This design was run with modified .lib files in place of the original ASAP7 PDK's. Gate delays, capacitances and power were changed (see the excerpt below), so these are not the results of the original ASAP7. The PDK's .lef, .gds and wire RC files are unchanged.

--- config.mk ---
export PLATFORM = asap7
export DESIGN_NAME = trigger_sequencer_flat
export DESIGN_NICKNAME = d
export VERILOG_FILES = /design/src/rtl/ctrig_pkg.sv /design/src/rtl/trigger_sequencer_if.sv /design/src/rtl/ctrig_down_counter.sv /design/src/rtl/trigger_sequencer.sv /design/src/flat_wrapper.sv
export SDC_FILE = /design/constraint.sdc
export NUM_CORES = 1
export LEC_CHECK = 0
export ABC_AREA = 1
export BC_NLDM_LIB_FILES = /design/modified/asap7sc7p5t_AO_RVT_FF_nldm_211120.lib /design/modified/asap7sc7p5t_INVBUF_RVT_FF_nldm_220122.lib /design/modified/asap7sc7p5t_OA_RVT_FF_nldm_211120.lib /design/modified/asap7sc7p5t_SIMPLE_RVT_FF_nldm_211120.lib /design/modified/asap7sc7p5t_SEQ_RVT_FF_nldm_220123.lib
export BUFFER_PORTS_ARGS = -buffer_cell BUFx2_ASAP7_75t_R
export CAP_MARGIN = 10
export CORE_ASPECT_RATIO = 1.5
export CORE_MARGIN = 1.2
export CORE_UTILIZATION = 30
export CORNER = BC
export CTS_CLUSTER_SIZE = 8
export DETAILED_ROUTE_END_ITERATION = 10
export PLACE_DENSITY = 0.56
export REMOVE_ABC_BUFFERS = 1
export SYNTH_ARGS = -nofsm -noshare
export SYNTH_HDL_FRONTEND = slang
export SYNTH_HIERARCHICAL = 1
export SYNTH_MINIMUM_KEEP_SIZE = 0
export SYNTH_SLANG_ARGS = --single-unit
--- constraint.sdc ---
# times in ps, capacitances in fF
create_clock -name fastclk -period 990 [get_ports fastclk]
set_input_delay 198 -clock fastclk [delete_from_list [all_inputs] [get_ports fastclk]]
set_output_delay 198 -clock fastclk [all_outputs]
set_load 1 [all_outputs]
--- src/rtl/ctrig_pkg.sv ---
// Shared types and default widths for the trigger sequencer.
package ctrig_pkg;

   localparam int unsigned CTRIG_CNT_W   = 16;
   localparam int unsigned CTRIG_BURST_W = 8;

   typedef enum logic [2:0] {
      IDLE,
      DELAY,
      ACTIVE,
      GAP,
      FINISH
   } ctrig_state_t;

endpackage

--- src/rtl/trigger_sequencer_if.sv ---
// Host-side command/config/status bundle of the trigger sequencer.
interface trigger_sequencer_if #(
   parameter int unsigned CNT_W   = 16,
   parameter int unsigned BURST_W = 8
);
   logic               start;
   logic               abort;
   logic [CNT_W-1:0]   cfg_delay;
   logic [CNT_W-1:0]   cfg_width;
   logic [CNT_W-1:0]   cfg_gap;
   logic [BURST_W-1:0] cfg_count;
   logic               trigger;
   logic               busy;
   logic               done;
   logic [BURST_W-1:0] burst_idx;

   modport master (
      output start, abort, cfg_delay, cfg_width, cfg_gap, cfg_count,
      input  trigger, busy, done, burst_idx
   );

   modport slave (
      input  start, abort, cfg_delay, cfg_width, cfg_gap, cfg_count,
      output trigger, busy, done, burst_idx
   );
endinterface

--- src/rtl/ctrig_down_counter.sv ---
// Loadable down-counter that parks at zero; shared by the delay, width and gap phases.
module ctrig_down_counter #(
   parameter int unsigned W = 16
) (
   input  logic         clk,
   input  logic         rst,
   input  logic         load,
   input  logic [W-1:0] load_val,
   input  logic         en,
   output logic [W-1:0] count,
   output logic         zero
);

   assign zero = (count == '0);

   always_ff @(posedge clk or posedge rst) begin
      if (rst) begin
         count <= '0;
      end else if (load) begin
         count <= load_val;
      end else if (en && !zero) begin
         count <= count - W'(1);
      end
   end

endmodule

--- src/rtl/trigger_sequencer.sv ---
// Programmable delay/width/gap trigger burst generator in the fastclk domain.
module trigger_sequencer
   import ctrig_pkg::*;
#(
   parameter int unsigned CNT_W   = CTRIG_CNT_W,
   parameter int unsigned BURST_W = CTRIG_BURST_W
) (
   input logic                fastclk,
   input logic                reset,
   trigger_sequencer_if.slave bus
);

   ctrig_state_t       state, state_nxt;
   logic               accept;
   logic               idx_inc;
   logic               cnt_load;
   logic [CNT_W-1:0]   cnt_val;
   logic               cnt_en;
   logic               cnt_zero;
   logic [CNT_W-1:0]   w_m1_in, g_m1_in;
   logic [CNT_W-1:0]   w_m1_sh, g_m1_sh;
   logic [BURST_W-1:0] last_idx_sh;
   logic [BURST_W-1:0] idx_q;
   logic               trig_q, busy_q, done_q;

   // Zero width/gap behave as one cycle, so reload values saturate at 0.
   assign w_m1_in = (bus.cfg_width == '0) ? '0 : bus.cfg_width - CNT_W'(1);
   assign g_m1_in = (bus.cfg_gap   == '0) ? '0 : bus.cfg_gap   - CNT_W'(1);
   assign cnt_en  = (state == DELAY) || (state == ACTIVE) || (state == GAP);

   ctrig_down_counter #(.W(CNT_W)) u_cnt (
      .clk      (fastclk),
      .rst      (reset),
      .load     (cnt_load),
      .load_val (cnt_val),
      .en       (cnt_en),
      .count    (),
      .zero     (cnt_zero)
   );

   always_ff @(posedge fastclk or posedge reset) begin
      if (reset) begin
         state <= IDLE;
      end else begin
         state <= state_nxt;
      end
   end

   always_comb begin
      state_nxt = state;
      accept    = 1'b0;
      idx_inc   = 1'b0;
      cnt_load  = 1'b0;
      cnt_val   = '0;
      unique case (state)
         IDLE: begin
            if (bus.start && !bus.abort) begin
               accept = 1'b1;
               if (bus.cfg_count == '0) begin
                  state_nxt = FINISH;
               end else if (bus.cfg_delay != '0) begin
                  state_nxt = DELAY;
                  cnt_load  = 1'b1;
                  cnt_val   = bus.cfg_delay - CNT_W'(1);
               end else begin
                  state_nxt = ACTIVE;
                  cnt_load  = 1'b1;
                  cnt_val   = w_m1_in;
               end
            end
         end
         DELAY: begin
            if (cnt_zero) begin
               state_nxt = ACTIVE;
               cnt_load  = 1'b1;
               cnt_val   = w_m1_sh;
            end
         end
         ACTIVE: begin
            if (cnt_zero) begin
               if (idx_q == last_idx_sh) begin
                  state_nxt = FINISH;
               end else begin
                  state_nxt = GAP;
                  cnt_load  = 1'b1;
                  cnt_val   = g_m1_sh;
               end
            end
         end
         GAP: begin
            if (cnt_zero) begin
               state_nxt = ACTIVE;
               cnt_load  = 1'b1;
               cnt_val   = w_m1_sh;
               idx_inc   = 1'b1;
            end
         end
         FINISH:  state_nxt = IDLE;
         default: state_nxt = IDLE;
      endcase
      if (bus.abort && state != IDLE) begin
         state_nxt = IDLE;
         cnt_load  = 1'b0;
         idx_inc   = 1'b0;
      end
   end

   always_ff @(posedge fastclk or posedge reset) begin
      if (reset) begin
         w_m1_sh     <= '0;
         g_m1_sh     <= '0;
         last_idx_sh <= '0;
      end else if (accept) begin
         w_m1_sh     <= w_m1_in;
         g_m1_sh     <= g_m1_in;
         last_idx_sh <= bus.cfg_count - BURST_W'(1);
      end
   end

   always_ff @(posedge fastclk or posedge reset) begin
      if (reset) begin
         idx_q <= '0;
      end else if (accept) begin
         idx_q <= '0;
      end else if (idx_inc) begin
         idx_q <= idx_q + BURST_W'(1);
      end
   end

   // Trigger/done follow the state one edge later; busy rises on the accepting edge.
   always_ff @(posedge fastclk or posedge reset) begin
      if (reset) begin
         trig_q <= 1'b0;
         busy_q <= 1'b0;
         done_q <= 1'b0;
      end else begin
         trig_q <= (state == ACTIVE) && !bus.abort;
         done_q <= (state == FINISH) && !bus.abort;
         busy_q <= accept || (cnt_en && !bus.abort);
      end
   end

   assign bus.trigger   = trig_q;
   assign bus.busy      = busy_q;
   assign bus.done      = done_q;
   assign bus.burst_idx = idx_q;

endmodule

--- src/flat_wrapper.sv ---
// flat-port wrapper written by rule: the top's interface ports become plain ports
module trigger_sequencer_flat import ctrig_pkg::*;
#(
   parameter int unsigned CNT_W   = CTRIG_CNT_W,
   parameter int unsigned BURST_W = CTRIG_BURST_W
)
  (fastclk, reset, bus_start, bus_abort, bus_cfg_delay, bus_cfg_width, bus_cfg_gap, bus_cfg_count, bus_trigger, bus_busy, bus_done, bus_burst_idx);
  trigger_sequencer_if #(.CNT_W(CNT_W), .BURST_W(BURST_W)) bus_i ();
  input logic fastclk;
  input logic reset;
  input wire logic [$bits(bus_i.start)-1:0] bus_start;
  input wire logic [$bits(bus_i.abort)-1:0] bus_abort;
  input wire logic [$bits(bus_i.cfg_delay)-1:0] bus_cfg_delay;
  input wire logic [$bits(bus_i.cfg_width)-1:0] bus_cfg_width;
  input wire logic [$bits(bus_i.cfg_gap)-1:0] bus_cfg_gap;
  input wire logic [$bits(bus_i.cfg_count)-1:0] bus_cfg_count;
  output wire logic [$bits(bus_i.trigger)-1:0] bus_trigger;
  output wire logic [$bits(bus_i.busy)-1:0] bus_busy;
  output wire logic [$bits(bus_i.done)-1:0] bus_done;
  output wire logic [$bits(bus_i.burst_idx)-1:0] bus_burst_idx;
  assign bus_i.start = bus_start;
  assign bus_i.abort = bus_abort;
  assign bus_i.cfg_delay = bus_cfg_delay;
  assign bus_i.cfg_width = bus_cfg_width;
  assign bus_i.cfg_gap = bus_cfg_gap;
  assign bus_i.cfg_count = bus_cfg_count;
  assign bus_trigger = bus_i.trigger;
  assign bus_busy = bus_i.busy;
  assign bus_done = bus_i.done;
  assign bus_burst_idx = bus_i.burst_idx;
  trigger_sequencer #(.CNT_W(CNT_W), .BURST_W(BURST_W)) u_core (.fastclk(fastclk), .reset(reset), .bus(bus_i));
endmodule
--- asap7_excerpts/config.mk ---
# Excerpt of asap7/config.mk
# The design's config.mk overrides what is set with ?=.
export DONT_USE_CELLS          = *x1p*_ASAP7* *xp*_ASAP7*
export DONT_USE_CELLS          += SDF* ICG*
export IO_PLACER_H             ?= M4
export IO_PLACER_V             ?= M5
export MIN_ROUTING_LAYER       ?= M2
export MIN_CLK_ROUTING_LAYER   ?= M4
export MAX_ROUTING_LAYER       ?= M7
--- asap7_excerpts/tech.lef ---
# Excerpt of asap7/lef/asap7_tech_1x_201209.lef
LAYER M1
  TYPE ROUTING ;
  DIRECTION VERTICAL ;
  PITCH 0.036 ;
  WIDTH 0.018 ;
END M1
LAYER M2
  TYPE ROUTING ;
  DIRECTION HORIZONTAL ;
  WIDTH 0.018 ;
  PITCH 0.045 0.036 ;
END M2
LAYER M3
  TYPE ROUTING ;
  DIRECTION VERTICAL ;
  PITCH 0.036 ;
  WIDTH 0.018 ;
END M3
LAYER M4
  TYPE ROUTING ;
  DIRECTION HORIZONTAL ;
  PITCH 0.048 ;
  WIDTH 0.024 ;
END M4
LAYER M5
  TYPE ROUTING ;
  DIRECTION VERTICAL ;
  PITCH 0.048 ;
  WIDTH 0.024 ;
END M5
LAYER M6
  TYPE ROUTING ;
  DIRECTION HORIZONTAL ;
  PITCH 0.064 ;
  WIDTH 0.032 ;
END M6
LAYER M7
  TYPE ROUTING ;
  DIRECTION VERTICAL ;
  PITCH 0.064 ;
  WIDTH 0.032 ;
  TYPE ROUTING ;
  DIRECTION VERTICAL ;
END M7
# Excerpt of asap7/lef/asap7sc7p5t_28_R_1x_220121a.lef
SITE asap7sc7p5t
  CLASS CORE ;
  SIZE 0.054 BY 0.270 ;
END asap7sc7p5t
--- asap7_excerpts/setRC.tcl ---
# Excerpt of asap7/setRC.tcl
# Resistance in kohm and capacitance in fF, per um of wire. Final timing uses extracted values instead.
set_layer_rc -layer M2 -resistance 4.62311E-02 -capacitance 1.84542E-01
set_layer_rc -layer M3 -resistance 3.63251E-02 -capacitance 1.53955E-01
set_layer_rc -layer M4 -resistance 2.03083E-02 -capacitance 1.89434E-01
set_layer_rc -layer M5 -resistance 1.93005E-02 -capacitance 1.71593E-01
set_layer_rc -layer M6 -resistance 1.18619E-02 -capacitance 1.76146E-01
set_layer_rc -layer M7 -resistance 1.25311E-02 -capacitance 1.47030E-01
set_wire_rc -signal -resistance 3.23151E-02 -capacitance 1.73323E-01
set_wire_rc -clock -resistance 5.13971E-02 -capacitance 1.44549E-01
--- asap7_excerpts/modified/cells.lib ---
/* Modified .lib (not the original ASAP7 values) */
/* Excerpt of the modified library that the flow read. Cells: for some kinds of gate, the type with
   the most total area after synthesis of the first run. Some cells of the worst setup path after
   synthesis of the first run are included. Delay tables are given for some arcs of that path, cut
   to the rows and columns near its slews and loads. Of an arc's conditions, only those that set its
   delay on the path are kept. Further tables are examples, with their first few index points only.
   Units and nominal conditions, the same in each file, are given once. Other cells, attributes and
   tables are omitted. */
/* /design/modified/asap7sc7p5t_AO_RVT_FF_nldm_211120.lib (modified) */
library (asap7sc7p5t_AO_RVT_FF_nldm_211120) {
  delay_model : table_lookup;
  capacitive_load_unit (1,ff);
  leakage_power_unit : "1pW";
  time_unit : "1ps";
  voltage_unit : "1V";
  input_threshold_pct_fall : 50;
  input_threshold_pct_rise : 50;
  nom_voltage : 0.77;
  output_threshold_pct_fall : 50;
  output_threshold_pct_rise : 50;
  slew_lower_threshold_pct_fall : 10;
  slew_lower_threshold_pct_rise : 10;
  slew_upper_threshold_pct_fall : 90;
  slew_upper_threshold_pct_rise : 90;
  lu_table_template (delay_template_7x7_x1) {
    variable_1 : input_net_transition;
    variable_2 : total_output_net_capacitance;
  }
  cell (AOI21x1_ASAP7_75t_R) {
    area : 0.11664;
    leakage_power () {
      value : 149.466;
    }
    pin (Y) {
      direction : output;
      function : "(!A1 * !B) + (!A2 * !B)";
      max_capacitance : 23.04;
      timing () {
        related_pin : "A1";
        timing_sense : negative_unate;
        timing_type : combinational;
        cell_rise (delay_template_7x7_x1) {
          index_1 ("5, 10");
          index_2 ("0.36, 0.72");
          values ( \
            "8.53444, 10.0162", \
            "9.87894, 11.5263" \
          );
        }
      }
    }
    pin (A1) {
      direction : input;
      capacitance : 0.954638;
    }
    pin (A2) {
      direction : input;
      capacitance : 0.839123;
    }
    pin (B) {
      direction : input;
      capacitance : 0.956047;
    }
  }
}
/* /design/modified/asap7sc7p5t_INVBUF_RVT_FF_nldm_220122.lib (modified) */
library (asap7sc7p5t_INVBUF_RVT_FF_nldm_211120) {
  lu_table_template (delay_template_7x7_x1) {
    variable_1 : input_net_transition;
    variable_2 : total_output_net_capacitance;
  }
  cell (BUFx2_ASAP7_75t_R) {
    area : 0.0729;
    leakage_power () {
      value : 96.5462;
    }
    pin (Y) {
      direction : output;
      function : "A";
      max_capacitance : 92.16;
      timing () {
        related_pin : "A";
        timing_sense : positive_unate;
        timing_type : combinational;
        cell_rise (delay_template_7x7_x1) {
          index_1 ("5, 10, 20");
          index_2 ("2.88, 5.76, 11.52");
          values ( \
            "14.0856, 17.8996, 25.1164", \
            "15.5142, 19.3305, 26.546", \
            "18.0422, 21.8489, 29.0633" \
          );
        }
      }
    }
    pin (A) {
      direction : input;
      capacitance : 0.663598;
    }
  }
  cell (INVx1_ASAP7_75t_R) {
    area : 0.04374;
    leakage_power () {
      value : 47.9458;
    }
    pin (Y) {
      direction : output;
      function : "!A";
      max_capacitance : 46.08;
      timing () {
        related_pin : "A";
        timing_sense : negative_unate;
        timing_type : combinational;
        cell_rise (delay_template_7x7_x1) {
          index_1 ("10, 20");
          index_2 ("0.72, 1.44");
          values ( \
            "5.8195, 7.71972", \
            "7.64398, 10.168" \
          );
        }
      }
    }
    pin (A) {
      direction : input;
      capacitance : 0.738413;
    }
  }
}
/* /design/modified/asap7sc7p5t_OA_RVT_FF_nldm_211120.lib (modified) */
library (asap7sc7p5t_OA_RVT_FF_nldm_211120) {
  lu_table_template (delay_template_7x7_x1) {
    variable_1 : input_net_transition;
    variable_2 : total_output_net_capacitance;
  }
  power_lut_template (power_template_7x7_x1) {
    variable_1 : input_transition_time;
    variable_2 : total_output_net_capacitance;
  }
  cell (OAI21x1_ASAP7_75t_R) {
    area : 0.11664;
    leakage_power () {
      value : 137.362;
    }
    pin (Y) {
      direction : output;
      function : "(!A1 * !A2) + (!B)";
      max_capacitance : 46.08;
      internal_power () {
        related_pin : "B";
        when : "(!A1 * A2)";
        rise_power (power_template_7x7_x1) {
          index_1 ("5, 10");
          index_2 ("0.72, 1.44, 2.88");
          values ( \
            "0.681463, 0.69464, 0.712967", \
            "0.665676, 0.673628, 0.690428" \
          );
        }
      }
    }
    pin (A1) {
      direction : input;
      capacitance : 1.14007;
    }
    pin (A2) {
      direction : input;
      capacitance : 0.992606;
    }
    pin (B) {
      direction : input;
      capacitance : 1.26858;
    }
  }
  cell (OAI22x1_ASAP7_75t_R) {
    area : 0.1458;
    pin (Y) {
      direction : output;
      function : "(!A1 * !A2) + (!B1 * !B2)";
      max_capacitance : 46.08;
      timing () {
        related_pin : "B2";
        timing_sense : negative_unate;
        timing_type : combinational;
        when : "(A1 * A2 * !B1)";
        cell_rise (delay_template_7x7_x1) {
          index_1 ("20, 40");
          index_2 ("0.72, 1.44, 2.88");
          values ( \
            "12.0445, 14.0239, 17.3984", \
            "15.6074, 18.1552, 22.5208" \
          );
        }
      }
    }
    pin (A1) {
      direction : input;
      capacitance : 1.10183;
    }
    pin (A2) {
      direction : input;
      capacitance : 1.22837;
    }
    pin (B1) {
      direction : input;
      capacitance : 1.01604;
    }
    pin (B2) {
      direction : input;
      capacitance : 1.14932;
    }
  }
}
/* /design/modified/asap7sc7p5t_SIMPLE_RVT_FF_nldm_211120.lib (modified) */
library (asap7sc7p5t_SIMPLE_RVT_FF_nldm_250407) {
  lu_table_template (delay_template_7x7) {
    variable_1 : input_net_transition;
    variable_2 : total_output_net_capacitance;
  }
  power_lut_template (power_template_7x7) {
    variable_1 : input_transition_time;
    variable_2 : total_output_net_capacitance;
  }
  cell (AND3x1_ASAP7_75t_R) {
    area : 0.08748;
    cell_leakage_power : 127.675;
    leakage_power () {
      value : 127.675;
    }
    pin (Y) {
      direction : output;
      function : "(A * B * C)";
      max_capacitance : 46.08;
      timing () {
        related_pin : "A";
        timing_sense : positive_unate;
        timing_type : combinational;
        cell_rise (delay_template_7x7) {
          index_1 ("5, 10, 20");
          index_2 ("0.72, 1.44, 2.88");
          values ( \
            "16.8361, 19.5724, 24.2448", \
            "18.1783, 20.8994, 25.5646", \
            "20.8389, 23.5743, 28.2541" \
          );
        }
      }
    }
    pin (A) {
      direction : input;
      capacitance : 0.574923;
    }
    pin (B) {
      direction : input;
      capacitance : 0.538953;
    }
    pin (C) {
      direction : input;
      capacitance : 0.567967;
    }
  }
  cell (NAND2x1_ASAP7_75t_R) {
    area : 0.08748;
    cell_leakage_power : 138.743;
    leakage_power () {
      value : 138.743;
    }
    pin (Y) {
      direction : output;
      function : "(!A) + (!B)";
      max_capacitance : 46.08;
      timing () {
        related_pin : "B";
        timing_sense : negative_unate;
        timing_type : combinational;
        cell_rise (delay_template_7x7) {
          index_1 ("10, 20, 40");
          index_2 ("0.72, 1.44");
          values ( \
            "7.41368, 9.42057", \
            "9.54389, 12.198", \
            "12.6632, 16.1405" \
          );
        }
      }
      internal_power () {
        related_pin : "B";
        rise_power (power_template_7x7) {
          index_1 ("5, 10");
          index_2 ("0.72, 1.44, 2.88");
          values ( \
            "0.264172, 0.288825, 0.311383", \
            "0.24094, 0.26233, 0.287209" \
          );
        }
      }
    }
    pin (A) {
      direction : input;
      capacitance : 1.08977;
    }
    pin (B) {
      direction : input;
      capacitance : 1.09136;
    }
  }
  cell (NOR2x1_ASAP7_75t_R) {
    area : 0.08748;
    cell_leakage_power : 46.3316;
    leakage_power () {
      value : 46.3316;
    }
    pin (Y) {
      direction : output;
      function : "(!A * !B)";
      max_capacitance : 46.08;
      timing () {
        related_pin : "B";
        timing_sense : negative_unate;
        timing_type : combinational;
        cell_fall (delay_template_7x7) {
          index_1 ("10, 20, 40");
          index_2 ("2.88, 5.76, 11.52");
          values ( \
            "16.4788, 25.3877, 42.9446", \
            "20.4495, 29.4898, 47.1098", \
            "26.2097, 37.4059, 55.5182" \
          );
        }
      }
    }
    pin (A) {
      direction : input;
      capacitance : 0.838869;
    }
    pin (B) {
      direction : input;
      capacitance : 0.850226;
    }
  }
  cell (OR2x2_ASAP7_75t_R) {
    area : 0.08748;
    cell_leakage_power : 215.734;
    leakage_power () {
      value : 215.734;
    }
    pin (Y) {
      direction : output;
      function : "(A) + (B)";
      max_capacitance : 92.16;
      timing () {
        related_pin : "A";
        timing_sense : positive_unate;
        timing_type : combinational;
        cell_rise (delay_template_7x7) {
          index_1 ("5, 10, 20");
          index_2 ("1.44, 2.88, 5.76");
          values ( \
            "19.4258, 22.629, 28.2759", \
            "21.5484, 24.7433, 30.4006", \
            "25.5488, 28.7436, 34.386" \
          );
        }
      }
    }
    pin (A) {
      direction : input;
      capacitance : 0.556895;
    }
    pin (B) {
      direction : input;
      capacitance : 0.554881;
    }
  }
  cell (TIEHIx1_ASAP7_75t_R) {
    area : 0.04374;
    cell_leakage_power : 1.29727;
    leakage_power () {
      value : 1.29727;
    }
    pin (H) {
      direction : output;
      function : "1";
    }
  }
  cell (XOR2x2_ASAP7_75t_R) {
    area : 0.16038;
    cell_leakage_power : 160.874;
    leakage_power () {
      value : 160.874;
    }
    pin (Y) {
      direction : output;
      function : "(A * !B) + (!A * B)";
      max_capacitance : 92.16;
      timing () {
        related_pin : "A";
        timing_sense : non_unate;
        timing_type : combinational;
        cell_rise (delay_template_7x7) {
          index_1 ("5, 10");
          index_2 ("1.44, 2.88, 5.76");
          values ( \
            "30.9816, 34.449, 40.3515", \
            "32.9496, 36.4225, 42.3238" \
          );
        }
      }
    }
    pin (A) {
      direction : input;
      capacitance : 0.906202;
    }
    pin (B) {
      direction : input;
      capacitance : 0.984383;
    }
  }
}
/* /design/modified/asap7sc7p5t_SEQ_RVT_FF_nldm_220123.lib (modified) */
library (asap7sc7p5t_SEQ_RVT_FF_nldm_220123) {
  lu_table_template (delay_template_7x7) {
    variable_1 : input_net_transition;
    variable_2 : total_output_net_capacitance;
  }
  power_lut_template (passive_power_template_7x1) {
    variable_1 : input_transition_time;
  }
  cell (DFFASRHQNx1_ASAP7_75t_R) {
    area : 0.37908;
    leakage_power () {
      value : 184.951;
    }
    pin (QN) {
      direction : output;
      function : "IQN";
      max_capacitance : 46.08;
      timing () {
        related_pin : "CLK";
        timing_sense : non_unate;
        timing_type : rising_edge;
        cell_rise (delay_template_7x7) {
          index_1 ("5, 10");
          index_2 ("0.72, 1.44, 2.88");
          values ( \
            "45.441, 49.7852, 56.9556", \
            "47.3046, 51.6612, 58.8351" \
          );
        }
      }
    }
    pin (CLK) {
      direction : input;
      capacitance : 0.503152;
      internal_power () {
        when : "(!D * !RESETN * !SETN * !QN)";
        rise_power (passive_power_template_7x1) {
          index_1 ("5, 10");
          values ( \
            "0.42147, 0.415372" \
          );
        }
      }
    }
    pin (D) {
      direction : input;
      capacitance : 0.623429;
    }
    pin (RESETN) {
      direction : input;
      capacitance : 0.802909;
    }
    pin (SETN) {
      direction : input;
      capacitance : 1.16446;
    }
    ff (IQN,IQNN) {
      clear : "!SETN";
      clocked_on : "CLK";
      next_state : "!D";
      preset : "!RESETN";
    }
  }
}
Results with the modified .lib:
== Word-level counts from Yosys, hierarchy flattened ==
Index checks and enable logic that the tools add are counted.

* Bits in registers: 70
* Bits of input ports: 60
* Output and inout bits: 11
* Logic and storage cells: 77

* $add $sub $neg: 6
* Equal/unequal tests: 8
* Muxes and demuxes: 32
* Reductions and logical operators: 22

{| class="wikitable"
|+ Operator list
! cell !! number
|-
| 16-bit 2-to-1 mux || 10
|-
| 16-bit by 1-bit subtractor with 16-bit output, second input constant || 4
|-
| 16-bit logical NOT || 3
|-
| 16-bit case mux with 3 select lines || 1
|-
| 3-bit 2-to-1 mux || 6
|-
| 8-bit 2-to-1 mux || 2
|-
| 16-bit nonzero test || 1
|-
| 1-bit 2-to-1 mux || 10
|-
| 3-bit case mux with 3 select lines || 1
|-
| 8-bit by 1-bit adder with 8-bit output, second input constant || 1
|-
| 8-bit equality test || 1
|-
| 8-bit logical NOT || 1
|-
| 8-bit by 1-bit subtractor with 8-bit output, second input constant || 1
|-
| 3-bit by 2-bit equality test with 1-bit output, second input constant || 2
|-
| 1-bit logical AND || 6
|-
| 3-bit by 1-bit != test with 1-bit output, second input constant || 2
|-
| 2-bit nonzero test || 2
|-
| 3-bit by 1-bit equality test with 1-bit output, second input constant || 1
|-
| 3-bit equality test, second input constant || 1
|-
| 3-bit logical NOT || 1
|-
| 1-bit logical OR || 3
|-
| 3-bit by 2-bit != test with 1-bit output, second input constant || 1
|-
| 1-bit case mux with 3 select lines || 1
|-
| 3-bit AND reduction || 1
|-
| other kinds (4) || 5
|}

== Logic depth before layout (Yosys ltp) ==
Gate-level depths: netlist of the first run.

* Word-level depth: 7
* Mapped depth: 17
* Depth with buffers taken out: 15

== By module ==
Netlist of the first run, hierarchy kept.

{| class="wikitable"
|+ Modules (own cells, without submodules)
! module !! instances !! cells each !! area each (µm²) !! seq. area each (µm²)
|-
| trigger_sequencer || 1 || 585 || 70.013 || 20.470
|-
| ctrig_down_counter || 1 || 189 || 22.205 || 6.065
|}

== Worst setup path after synthesis of the first run ==
Ideal clock, no wire load.

* Kind: input port to flip-flop
* Start point: in bus_cfg_count[2]
* End point: reg u_core.u_cnt.count[14]
* Setup time: 18.7 ps
* Data arrival time: 430.0 ps
* Required time: 971.3 ps
* Setup slack: 541.2 ps
* Stages on the path: 14
* Buffers on the path: 2
* Path through: NOR2x1 NAND3x1 NOR2x1 NAND3x1 NAND2x2 NAND2x1 OAI21x1 INVx1 BUFx2 INVx1 BUFx2 OAI22x1 INVx1 OAI21x1

* Longest elaborated chain between the ends: 6
* Elaborated cells on any way between the ends: 10
* Classes of those cells: 8 x mux; 2 x reduce/logical

{| class="wikitable"
|+ Ends and longest elaborated chain
! element !! RTL line !! RTL
|-
| start, declared || flat_wrapper.sv:16 || <nowiki>input wire logic [$bits(bus_i.cfg_count)-1:0] bus_cfg_count;</nowiki>
|-
| 8-bit logical NOT (*) || trigger_sequencer.sv:59 || <nowiki>if (bus.cfg_count == '0) begin</nowiki>
|-
| 1-bit 2-to-1 mux (*) || trigger_sequencer.sv:59 ||
|-
| 1-bit 2-to-1 mux (*) || trigger_sequencer.sv:57 || <nowiki>if (bus.start && !bus.abort) begin</nowiki>
|-
| 1-bit case mux with 3 select lines (*) || trigger_sequencer.sv:55 || <nowiki>unique case (state)</nowiki>
|-
| 1-bit 2-to-1 mux (*) || trigger_sequencer.sv:101 || <nowiki>if (bus.abort && state != IDLE) begin</nowiki>
|-
| via u_core.cnt_load || trigger_sequencer.sv:16 || <nowiki>logic cnt_load;</nowiki>
|-
| 16-bit 2-to-1 mux or 2-bit nonzero test (tied branches) || -- ||
|-
| end signal, assigned || ctrig_down_counter.sv:20 || <nowiki>count <= load_val;</nowiki>
|-
| end signal, assigned || ctrig_down_counter.sv:22 || <nowiki>count <= count - W'(1);</nowiki>
|-
| end, declared || ctrig_down_counter.sv:10 || <nowiki>output logic [W-1:0] count,</nowiki>
|}

Mark *: on every way through the listed nets, which the timed path passes. The rest lies on a longest branch.
A chain may end at the register's enable or synchronous reset.

== Final worst setup path of the first run ==
* Start point: in bus_cfg_count[2]
* End point: reg u_core.u_cnt.count[11]

Same word-level chain as after synthesis.

== The excerpt's cells in the synthesized netlist of the first run ==
{| class="wikitable"
|+ Instances and area
! cell type !! number !! area of all instances (µm²)
|-
| DFFASRHQNx1 || 70 || 26.536
|-
| NAND2x1 || 159 || 13.909
|-
| OAI21x1 || 110 || 12.830
|-
| INVx1 || 146 || 6.386
|-
| NOR2x1 || 57 || 4.986
|-
| XOR2x2 || 20 || 3.208
|-
| OR2x2 || 20 || 1.750
|-
| AOI21x1 || 13 || 1.516
|-
| AND3x1 || 16 || 1.400
|-
| BUFx2 || 17 || 1.239
|-
| OAI22x1 || 5 || 0.729
|-
| TIEHIx1 || 2 || 0.087
|-
| types not in the excerpt (18) || 139 || 17.642
|-
| all cells || 774 || 92.218
|}

== Worst setup path after synthesis of the first run, arc by arc ==
Ideal clock, no wire load.

* Kind: input port to flip-flop
* Input arrival: 198.0 ps

{| class="wikitable"
|+ Arc by arc
! cell type !! timing arc !! transitions !! slew at the input (ps) !! load capacitance (fF) !! cell delay (ps)
|-
| NOR2x1 || A -> Y || rise -> fall || 0.0 || 2.44 || 12.6
|-
| NAND3x1 || B -> Y || fall -> rise || 20.6 || 1.77 || 16.4
|-
| NOR2x1 || B -> Y || rise -> fall || 19.8 || 3.18 || 21.3
|-
| NAND3x1 || A -> Y || fall -> rise || 26.2 || 9.01 || 35.1
|-
| NAND2x2 || B -> Y || rise -> fall || 60.6 || 7.00 || 20.7
|-
| NAND2x1 || B -> Y || fall -> rise || 28.1 || 0.99 || 11.9
|-
| OAI21x1 || A2 -> Y || rise -> fall || 13.5 || 0.74 || 6.8
|-
| INVx1 || A -> Y || fall -> rise || 11.2 || 0.66 || 5.9
|-
| BUFx2 || A -> Y || rise -> rise || 6.7 || 6.89 || 19.8
|-
| INVx1 || A -> Y || rise -> fall || 21.6 || 7.34 || 22.3
|-
| BUFx2 || A -> Y || fall -> fall || 34.1 || 10.86 || 31.5
|-
| OAI22x1 || B2 -> Y || fall -> rise || 27.9 || 0.74 || 13.5
|-
| INVx1 || A -> Y || rise -> fall || 16.9 || 0.99 || 7.0
|-
| OAI21x1 || A2 -> Y || fall -> rise || 8.2 || 0.62 || 7.3
|}

* Data arrival time: 430.0 ps
* Required time: 971.3 ps
* Setup slack: 541.2 ps

Results with the modified .lib:
==> results of run 1 <==
critical path: stages:
cell and delay [ps]:
BUFx2 12, NOR2x1 17, NAND3x1 18, NOR2x1 24
NAND3x1 39, NAND2x2 23, NAND2x1 13, OAI21x1 8
INVx1 45, INVx1 88, NAND2x2 67, INVx2 33
OAI21x1 14
through the flow:
stage	total power, mW	hold WS, ps	setup slack, ps
after floorplan	0.5447	41.85	405.5
after global placement	0.5868	47.42	356.0
after detailed placement	0.5882	47.47	350.5
after CTS	0.6827	47.65	398.4
after global routing	0.7032	49.58	377.0
final	0.6791	49.14	392.2
metal layers:
layer	vias to the layer above	track usage (%)
M1	2577	-
M2	3377	12.55
M3	190	12.92
M4	51	1.698
M5	0	1.894
M6	0	0
M7	-	0
flip-flops by register name (all words and copies together) (netlist names):
signal and cells:
u_core/g_m1_sh 16, u_core/u_cnt/count 16, u_core/w_m1_sh 16, u_core/bus.burst_idx 8, u_core/last_idx_sh 8, u_core/state 3
u_core/bus.busy 1, u_core/bus.done 1, u_core/bus.trigger 1
final cells by class:
| type | instances | area share [%] |
|---|---|---|
| Multi-Input combinational cell | 530 | 54.50 |
| Sequential cell | 70 | 25.32 |
| Inverter | 149 | 6.331 |
| Timing Repair Buffer | 72 | 5.037 |
| Tap cell | 156 | 4.341 |
| Tie cell | 70 | 2.922 |
| Clock buffer | 13 | 1.391 |
| Clock inverter | 2 | 0.1531 |
where the power goes:
| group | internal, mW | total, mW | switching [mW] |
|---|---|---|---|
| combinational | 0.170 | 0.344 | 0.174 |
| clock | 0.0561 | 0.0953 | 0.0393 |
| sequential | 0.203 | 0.240 | 0.0368 |
worst min path at each step:
| stage | from | endpoint | slack [ps] |
|---|---|---|---|
| finish | u_core/g_m1_sh[15]$_DFFE_PP0P_ | u_core/g_m1_sh[15]$_DFFE_PP0P_ | 49 |
| global route | u_core/g_m1_sh[15]$_DFFE_PP0P_ | u_core/g_m1_sh[15]$_DFFE_PP0P_ | 50 |
| CTS | u_core/g_m1_sh[15]$_DFFE_PP0P_ | u_core/g_m1_sh[15]$_DFFE_PP0P_ | 48 |
| detailed placement | u_core/g_m1_sh[15]$_DFFE_PP0P_ | u_core/g_m1_sh[15]$_DFFE_PP0P_ | 47 |
| global placement | u_core/g_m1_sh[15]$_DFFE_PP0P_ | u_core/g_m1_sh[15]$_DFFE_PP0P_ | 47 |
| floorplan | u_core/g_m1_sh[15]$_DFFE_PP0P_ | u_core/g_m1_sh[15]$_DFFE_PP0P_ | 42 |
==> results by stage, run 1 <==
Run status:
- The flow ran to the end, and the final reports show no timing, DRC or antenna violations.

Placement:
- The half-perimeter wire length after placement is around 1600 µm.
- The global placement routability congestion is about 0.55.
- The count of port buffers added during placement is 70.
- After detailed placement, the total cell area comes to a little over 100 µm².
- The cell count after placement is about 1000.

Min path:
- The worst hold path class is register to register.
- The worst hold path cell count is 1.

Drt:
- Using the TritonRoute via totals, the vias-per-cell ratio works out to a little under 6.
- The uppermost layer routed is M5.
- The M4 wire length is 115 µm.
- Summed over all nets, wire length on M3 after detailed routing comes to around 1000 µm.
- For this run, design rule violations remaining after detail routing come to 0.
- The count of nets left with antenna violations once routing finished came out at 0.
- The detailed-router iteration count before antenna repair is 3.
- The routed via count is approximately 6200.
- Dividing the detail-routed wire length by the instance count gives 1.798 µm.
- In the final routing, the length of wire on M2 measures 731 µm.
- The total wirelength of the detailed-routed design is approximately 1900 µm.
- After the first detailed-routing iteration, the DRC count stood at 152.

STA:
- In the final timing run, aggregate negative setup slack is 0 ps.
- The worst-case headroom to the max-slew limit is a little over a third.
- At the pin with the least slew margin, the transition time is around 200 ps.
- The number of pins exceeding their max-slew limit in the final report is 0.
- The maximum frequency from static timing analysis is 1.673 GHz.
- The final worst clock skew is around 3.6 ps.
- The routed design could run at a clock period as short as between 500 and 600 ps.
- Setup repair after global routing left no endpoint under its margin.
- The fraction of the cycle the final worst path needs is approximately three fifths.
- The number of failing hold endpoints at the final stage is 0.
- The final number of setup-violating endpoints is 0.

CTS:
- Counting along the longest clock path gives a buffer depth of 2.
- The H-tree depth is 3.
- The clock tree from TritonCTS is done.
- The number of gates resized after cts is 0.
- The buffer count from post-CTS setup fixing is 0.
- After clock tree synthesis, the flow added hold-fix buffers numbering 0.
- The clock tree root driver cell is BUFx4.
- At the later pin of the worst-skew pair, clock insertion delay measures ~46 ps.
- The CTS clock-pin slew for the worst setup and hold paths is 16 ps.
- For this design, the sink count on the clock tree is 70.
- The number of buffers created by CTS is 9.

Power and ir drop:
- The static leakage power is slightly above 80 nW.
- The maximum resistive drop on vdd is 1.292 mV.
- The total power divided by cell area is around 6500 nW/µm².

Worst setup path:
- For the worst flop-to-flop path, the logic depth is 13.
- The critical path starts at bus_cfg_count[2].
- The startpoint type of the worst setup path is an input port.
- The critical path in this run is classified as input port to register.
- In this run the critical register-to-register path is launched from u_core/u_cnt/count[8]$_DFFE_PP0P_.
- The reg2reg setup slack is about 470 ps.
- At the worst endpoint, the required time is just over 1000 ps.
- The maximum fanout encountered on the critical timing path is 25.
- At the worst endpoint, the arrival time is about 620 ps.
- The endpoint identified for the worst register-to-register timing path is u_core/u_cnt/count[11]$_DFFE_PP0P_.
- Following the worst setup path forward leads to its endpoint at u_core/u_cnt/count[11]$_DFFE_PP0P_.
- The worst setup path is captured at a register.

Cells and area:
- The library cells used most frequently in the layout, excluding fill and tap cells, are NAND2x1 (159), INVx1 (144), OAI21x1 (110), BUFx2 (71).
- Once layout is complete, the utilization of the core stands at 34.90%.
- The number of antenna diodes in the final layout is 0.
- The number of filler instances in the final layout is around 1600.
- Once layout is done, the placed cells without fillers occupy roughly 100 µm².
- The layout overhead on the synthesized area is 13.74%.
- The layout net count is around 960.
- Summing all multi-input logic gate instances after layout gives 57.11 µm².
- The sequential cells in the finished layout cover a total of about 27 µm².
- Leaving out fill and tap cells, the most frequent cell in the layout is NAND2x1.
- The count of placed standard cells in the final layout, fillers left out is between 1000 and 1500.
- The share of layout cells above drive strength 1 is 23.29%.

Die:
- The floorplan has 78 rows.
- The die width is about 17 µm.
- In this run the standard cell core region covers 300.2 µm².
- The die covers 398.7 µm².
- The number of placed I/O pins is between 70 and 80.
- The y dimension of the die is 23.86 µm.
- The initial standard-cell utilization of the core is around 30%.

Yosys:
- The total of warnings raised by yosys is 34.
- The cell area that synthesis handed to floorplanning was 92.13 µm².
- In the synthesized netlist, the number of instances is a little under 800.
- The average instance area after synthesis is 0.1193 µm².

Global routing:
- After global routing the overflow that remains totals 0.
- Entering global routing, the biggest net connects 55 pins.
- The wire length of the first global-routing pass is roughly 3000 µm.
- The number of global-route vias before repair is 5981.
- The total routing usage reported by global routing is 5.999%.

Run:
- Across the run, the number of max-cap violations was 0.
No activity file was read; power rests on OpenSTA's default activity.
==> inputs of run 2 (changes only) <==
- ABC_AREA: 1 -> 0
- PLACE_DENSITY: 0.56 -> 0.58
- clock period: 990 -> 510 ps (I/O delays scaled with it)
Results with the modified .lib:
==> run 2 against run 1 <==
  * Final cell count down 19%
  * Clock power up 130%
  * Sequential power up 90%
  * First-iteration DRC count down 11%
  * Critical path type is now register to register
  * Total power up 83%
  * Via count down 4.1%
==> results by stage, run 2 <==
Worst setup path:
- The cell with the largest stage delay on the worst path is DFFASRHQNx1.
- The startpoint type of the worst setup path is a register.
- The critical path buffer and inverter count is 3 (-1).
- The cell count along the critical path is 13 (unchanged).
- Grouping stages by cell kind, the critical path spends the most delay in simple AND/OR/NAND/NOR gates.
- The capture instance of the worst register-to-register path is u_core/u_cnt/count[2]$_DFFE_PP0P_.
- The depth of the most critical reg-to-reg path is 13 (unchanged).
- The signal arrival time at the worst endpoint is 458 ps (-167 ps).
- The type of the worst setup path is register to register.
- The capturing element of the worst setup path is u_core/u_cnt/count[2]$_DFFE_PP0P_.
- STA classifies the critical path endpoint as a register.
- The critical path starts at u_core/u_cnt/count[4]$_DFFE_PP0P_.
- The data required time at the worst endpoint is 539 ps (-477 ps).
- The maximum fanout encountered on the critical timing path was 30 (+20%).
- The delay of the slowest critical-path stage is 74 ps (-14 ps).
- The reg2reg setup slack is 82 ps (-391 ps).
- The startpoint identified for the worst register-to-register timing path is u_core/u_cnt/count[4]$_DFFE_PP0P_.
- The signal on the critical path passes through AND4x1, AND4x1, AND5x1, INVx1, OR4x1, AOI21x1, OR3x1, OA21x2, INVx1, BUFx3, OA211x2, AO21x1, AOI211x1.

Placement:
- The global placement routability congestion is 0.5579 (+1.7%).
- The count of port buffers added during placement was 70 (unchanged).
- The half-perimeter wire length after placement is 1404 µm (-10%).

CTS:
- The clock latency on the worst-skew pair is 46 ps (about the same).
- The number of buffers inserted by hold repair at cts is 0 (unchanged).
- The number of buffers created by CTS was 9 (unchanged).
- The buffer count from post-CTS setup fixing was 0 (unchanged).
- The number of gates resized after cts is 0 (unchanged).
- TritonCTS built the clock tree.
- The clock tree root driver cell is BUFx4.
- The CTS clock-pin slew for the worst setup and hold paths is 17 ps (about the same).
- The H-tree depth was 3 (unchanged).
- The clock sink count is 70 (unchanged).
- The number of buffers on the longest clock path is 2 (unchanged).

STA:
- The final hold slack is 45.51 ps (-3.632 ps).
- The final worst clock skew is 3.090 ps (-0.5191 ps).
- The transition at the pin with the smallest max-transition slack is 217.1 ps (+13.46 ps).
- The worst path uses 83.94% of the clock period.
- The total negative slack is 0 ps (unchanged).
- The worst-case headroom to the max-slew limit was 32.15% (-4.2 points).
- The number of failing hold endpoints at the final stage is 0 (unchanged).
- The final number of setup-violating endpoints came to 0 (unchanged).
- The maximum frequency from static timing analysis is 2.336 GHz.
- The time the worst path needs with I/O delays and setup is 428.1 ps.
- Setup repair after global routing left no endpoint under its margin.
- The number of pins exceeding their max-slew limit in the final report came to 0 (unchanged).

Cells and area:
- The library cell used most frequently in the layout, excluding fill and tap cells, is INVx1.
- The count of inserted antenna diode cells is 0 (unchanged).
- The largest registers in the layout are u_core/g_m1_sh: 16 flops, u_core/u_cnt/count: 16 flops, u_core/w_m1_sh: 16 flops.
- The area taken by multi-input logic gates is 45.52 µm² (-20%).
- The layout net count came to 773 (-20%).
- The layout overhead on the synthesized area is 14.66%.
- The sequential cell area is 26.54 µm² (unchanged).
- The share of layout cells above drive strength 1 was 33.98% (+11 points).
- In the layout the commonest cells are INVx1 (80), BUFx2 (70), DFFASRHQNx1 (70), TIEHIx1 (70), AND3x1 (32).
- The number of filler instances in the final layout is 1281 (-19%).

Die:
- The site row count came to 72 (-7.7%).
- The number of placed I/O pins is 71 (unchanged).
- The initial standard-cell utilization of the core is 30.79% (+0.10 points).
- The die width is 15.64 µm (-6.4%).
- The area of the die came to 348.1 µm² (-13%).
- The core footprint is 256.1 µm² (-15%).
- The y dimension of the die is 22.26 µm (-6.7%).

Drt:
- The total wirelength of the detailed-routed design came to 1825 µm (-4.4%).
- The number of nets still failing antenna checks after routing was 0 (unchanged).
- The detailed-router iteration count before antenna repair is 4 (+1).
- The average routed wire per standard cell was 2.117 µm (+18%).
- The number of design rule violations left after detail routing is 0 (unchanged).
- The first-iteration detailed-routing DRC count is 135 (-11%).
- The per-cell via count in the routed design is 6.892 (+18%).
- The routed via count is 5941 (-4.1%).

Power and ir drop:
- The total power divided by cell area is 13710 nW/µm² (+110%).
- The static leakage power is 69.56 nW (-16%).
- The maximum resistive drop on vdd is 2.939 mV (+130%).
- The power consumption is 1.240 mW (+83%).

Global routing:
- The total overflow reported by the global router is 0 (unchanged).
- The pin count of the biggest net entering global routing is 41 (-25%).
- The number of global-route vias before repair came to 5530 (-7.5%).
- The wire length of the first global-routing pass was 2839 µm (-6.5%).
- The total routing usage reported by global routing is 6.411% (+0.41 points).

Min path:
- The worst hold path class is register to register.

Run:
- The max-cap check violation count is 0 (unchanged).

Yosys:
- The total of warnings raised by yosys is 34 (unchanged).
- The average instance area after synthesis is 0.1319 µm² (+11%).
- The cell count after synthesis is 598 (-23%).
- The area of the mapped netlist is 78.86 µm² (-14%).

Run status:
- The flow ran to the end, and the final reports show no timing, DRC or antenna violations.
-- run 2: how the worst min path moves through the flow --
| stage | endpoint | slack (ps) | depth (start not counted) | start |
|---|---|---|---|---|
| detailed placement | u_core/g_m1_sh[11]$_DFFE_PP0P_ | 46 | 1 | u_core/g_m1_sh[11]$_DFFE_PP0P_ |
| CTS | u_core/g_m1_sh[11]$_DFFE_PP0P_ | 46 | 1 | u_core/g_m1_sh[11]$_DFFE_PP0P_ |
| finish | u_core/g_m1_sh[8]$_DFFE_PP0P_ | 46 | 1 | u_core/g_m1_sh[8]$_DFFE_PP0P_ |
| floorplan | u_core/g_m1_sh[11]$_DFFE_PP0P_ | 43 | 1 | u_core/g_m1_sh[11]$_DFFE_PP0P_ |
| global placement | u_core/g_m1_sh[10]$_DFFE_PP0P_ | 45 | 1 | u_core/g_m1_sh[10]$_DFFE_PP0P_ |
| global route | u_core/g_m1_sh[8]$_DFFE_PP0P_ | 47 | 1 | u_core/g_m1_sh[8]$_DFFE_PP0P_ |
-- run 2: layout make-up --
class                           instances  area share, %
Sequential cell                        70          29.35
Clock inverter                          1        0.08062
Inverter                               80          3.870
Clock buffer                           15          2.112
Timing Repair Buffer                   76          6.224
Tap cell                              144          4.644
Multi-Input combinational cell        406          50.34
Tie cell                               70          3.386
-- run 2: report_power, final --
part | switching [mW] | internal (mW) | total, mW
clock network | 0.0772 | 0.144 | 0.222
registers | 0.0724 | 0.383 | 0.456
logic | 0.222 | 0.340 | 0.562
total | 0.372 | 0.868 | 1.24
-- run 2: per-layer routing --
metal  share of wire, %  GRT usage (%)  vias up  wire [µm]
M1                    -              -     2303          -
M2                   38          13.29     3323        691
M3                   51          13.39      256        934
M4                  6.3          1.826       59        115
M5                  4.5          2.663        0         82
M6                    0              0        0          0
M7                    0              0        -          0
-- run 2: stage by stage --
| stage | std cells | utilization (%) | cell area (µm²) | setup WS (ps) |
|---|---|---|---|---|
| after floorplan | 626 | - | 78.62 | 46.76 |
| after global placement | 846 | 34.53 | 88.44 | 71.09 |
| after detailed placement | 846 | 34.53 | 88.44 | 67.85 |
| after CTS | 862 | 35.30 | 90.43 | 83.30 |
| after global routing | 862 | 35.30 | 90.43 | 71.55 |
| final | 862 | 35.30 | 90.43 | 81.92 |
==> inputs of run 3 (changes only) <==
- ABC_AREA: 0 -> 1
- PLACE_DENSITY: 0.58 -> 0.56
- clock period: 510 -> 396 ps (I/O delays scaled with it)
Results with the modified .lib:
==> run 3 against run 2 <==
  * Register-to-register slack lost 48 ps
  * Sequential power grew 31%
  * Worst setup slack lost 48 ps
  * Via count grew 5.0%
  * Global-route usage shrank 0.42 points
==> results by stage, run 3 (same netlist as run 1, synthesis figures left out) <==
Run status:
- The run finished with clean final reports.

Global routing:
- The number of global-route vias before repair was 5950 (+7.6%).
- The total overflow reported by the global router came to 0 (unchanged).
- The total routing usage reported by global routing is 5.992% (-0.42 points).
- The pin count of the biggest net entering global routing was 45 (+9.8%).
- The wire length of the first global-routing pass is 3022 µm (+6.4%).

STA:
- The time the worst path needs with I/O delays and setup is 362.2 ps (-65.91 ps).
- The maximum frequency from static timing analysis is 2.761 GHz (+18%).
- The transition at the pin with the smallest max-transition slack is 138.0 ps (-79.16 ps).
- The final number of setup-violating endpoints is 0 (unchanged).
- Setup repair after global routing left no endpoint under its margin.
- The number of pins exceeding their max-slew limit in the final report is 0 (unchanged).
- The worst-case headroom to the max-slew limit is 56.89% (+25 points).
- The final worst clock skew is 3.057 ps (-0.03294 ps).
- The number of failing hold endpoints at the final stage is 0 (unchanged).
- The final critical-path setup slack is 33.83 ps (-48.09 ps).
- The fraction of the cycle the final worst path needs is 91.46% (+7.5 points).
- The final hold slack came to 45.38 ps (-0.1301 ps).

Cells and area:
- The share of layout cells above drive strength 1 came to 23.71% (-10 points).
- In the layout the commonest cells are NAND2x1 (159), INVx1 (144), OAI21x1 (110), BUFx2 (71).
- The share of the core filled with cells in the final layout is 35.07% (-0.24 points).
- The layout net count was 967 (+25%).
- In the final layout, the registers with the most flip-flops are u_core/g_m1_sh: 16 flops, u_core/u_cnt/count: 16 flops, u_core/w_m1_sh: 16 flops.
- The count of inserted antenna diode cells is 0 (unchanged).
- The number of filler instances in the final layout was 1527 (+19%).
- The area taken by multi-input logic gates came to 57.11 µm² (+25%).
- The sequential cell area is 26.54 µm² (unchanged).
- The final non-filler cell area came to 105.3 µm² (+16%).
- The layout overhead on the synthesized area is 14.27%.
- Leaving out fill and tap cells, the most frequent cell in the layout is NAND2x1.

Worst setup path:
- STA classifies the critical path endpoint as a register.
- The maximum fanout encountered on the critical timing path was 25 (-17%).
- The worst setup path is of the register to register kind.
- Walking the worst path, the cells encountered are NAND2x1, NOR2x1, NAND3x1, NOR2x1, AND3x1, INVx1, NOR2x1, OAI21x1, INVx1, INVx1, BUFx6f, NAND2x2, INVx2, OAI21x1.
- The signal arrival time at the worst endpoint came to 403 ps (-55 ps).
- The data required time at the worst endpoint is 436 ps (-103 ps).
- The delay of the slowest critical-path stage is 67 ps (-7 ps).
- The startpoint type of the worst setup path is a register.
- The depth of the most critical reg-to-reg path came to 14 (+1).
- Among all stages on the critical path, the largest delay is contributed by DFFASRHQNx1.

Die:
- The number of placed I/O pins is 71 (unchanged).
- The y dimension of the die is 23.86 µm (+7.2%).
- The die width is 16.71 µm (+6.8%).
- The site row count was 78 (+8.3%).
- The initial standard-cell utilization of the core is 30.69% (-0.10 points).
- The area of the die came to 398.7 µm² (+15%).
- The core footprint is 300.2 µm² (+17%).

Drt:
- The routed via count was 6241 (+5.0%).
- The number of nets still failing antenna checks after routing was 0 (unchanged).
- The detailed-router iteration count before antenna repair is 4 (unchanged).
- The total wirelength of the detailed-routed design is 1908 µm (+4.5%).
- The number of design rule violations left after detail routing was 0 (unchanged).
- The per-cell via count in the routed design came to 5.849 (-15%).
- The first-iteration detailed-routing DRC count is 109 (-19%).
- The average routed wire per standard cell is 1.788 µm (-16%).

CTS:
- The number of gates resized after cts is 0 (unchanged).
- The clock tree root driver cell is BUFx4.
- The clock sink count is 70 (unchanged).
- The clock latency on the worst-skew pair is 45 ps (about the same).
- The H-tree depth is 3 (unchanged).
- The number of buffers on the longest clock path was 2 (unchanged).
- The CTS clock-pin slew for the worst setup and hold paths is 16 ps (about the same).
- The number of buffers created by CTS was 9 (unchanged).
- The buffer count from post-CTS setup fixing was 0 (unchanged).
- The clock tree from TritonCTS is done.
- The number of buffers inserted by hold repair at cts is 0 (unchanged).

Placement:
- The count of port buffers added during placement came to 70 (unchanged).
- The half-perimeter wire length after placement came to 1551 µm (+10%).
- The worst setup timing slack at the placement stage came to 35.15 ps (-32.70 ps).
- The instance area after placement is 103.7 µm² (+17%).
- The global placement routability congestion is 0.5621 (+0.75%).

Power and ir drop:
- The total power divided by cell area came to 16120 nW/µm² (+18%).
- The maximum resistive drop on vdd is 3.640 mV (+24%).
- The static leakage power is 83.25 nW (+20%).

Min path:
- The worst hold path cell count came to 1 (unchanged).
- The worst hold path belongs to the class register to register.

Run:
- The max-cap check violation count is 0 (unchanged).
run 3: cell count changes in the layout (fill, tap and decap cells not counted), moves of 17 or more:
cell,delta
INVx1,+64
OA211x2,-22
XOR2x2,+17
NAND3x1,+18
AND2x2,-20
NOR2x1,+47
XNOR2x2,-18
OAI21x1,+92
NAND2x1,+129
OR3x1,-23
run 3: where the power goes:
part / internal, mW / leakage, nW / total, mW / switching [mW]
clock: 0.140 / 1.43 / 0.238 / 0.0984
combinational: 0.424 / 74.1 / 0.860 / 0.437
sequential: 0.508 / 7.72 / 0.598 / 0.0906
run 3: layout make-up:
cell class / instances / area share (%)
multi-input combinational: 530 / 54.24
sequential: 70 / 25.20
inverter: 149 / 6.301
timing repair buffer: 77 / 5.484
tap: 156 / 4.321
tie: 70 / 2.908
clock buffer: 13 / 1.385
clock inverter: 2 / 0.1523
run 3: path summary, 6_finish.rpt:
check                                                          end                              start  slack [ps]
max in group asynchronous           u_core/g_m1_sh[14]$_DFFE_PP0P_                              reset         254
min in group asynchronous        u_core/u_cnt/count[2]$_DFFE_PP0P_                              reset          47
worst min register to register      u_core/g_m1_sh[15]$_DFFE_PP0P_     u_core/g_m1_sh[15]$_DFFE_PP0P_          45
worst max-delay path            u_core/u_cnt/count[14]$_DFFE_PP0P_  u_core/u_cnt/count[8]$_DFFE_PP0P_          34
worst min-delay path                u_core/g_m1_sh[15]$_DFFE_PP0P_     u_core/g_m1_sh[15]$_DFFE_PP0P_          45
worst max register to register  u_core/u_cnt/count[14]$_DFFE_PP0P_  u_core/u_cnt/count[8]$_DFFE_PP0P_          34
run 3: worst max-delay path, delay by kind of cell (launching register included):
family                 cells  cell delay, ps
AO/OA/AOI/OAI              2              24
flip-flops                 1              67
AND/OR/NAND/NOR            7             174
buffers and inverters      5              82
run 3: metal layers:
layer	vias to the layer above	global-route usage, %	wire [µm]
M1	2587	-	-
M4	52	1.717	110
M5	0	1.863	60
M3	201	12.72	995
M6	0	0	0
M2	3401	12.77	742
M7	-	0	0
run 3: per-stage QoR:
stage          power, mW  setup TNS [ps]  cells
3_5_place_dp       1.469               0   1052
4_1_cts            1.707               0   1067
6_report           1.697               0   1067
5_1_grt            1.758               0   1067
3_3_place_gp       1.466               0   1052
2_1_floorplan      1.362           -1133    819
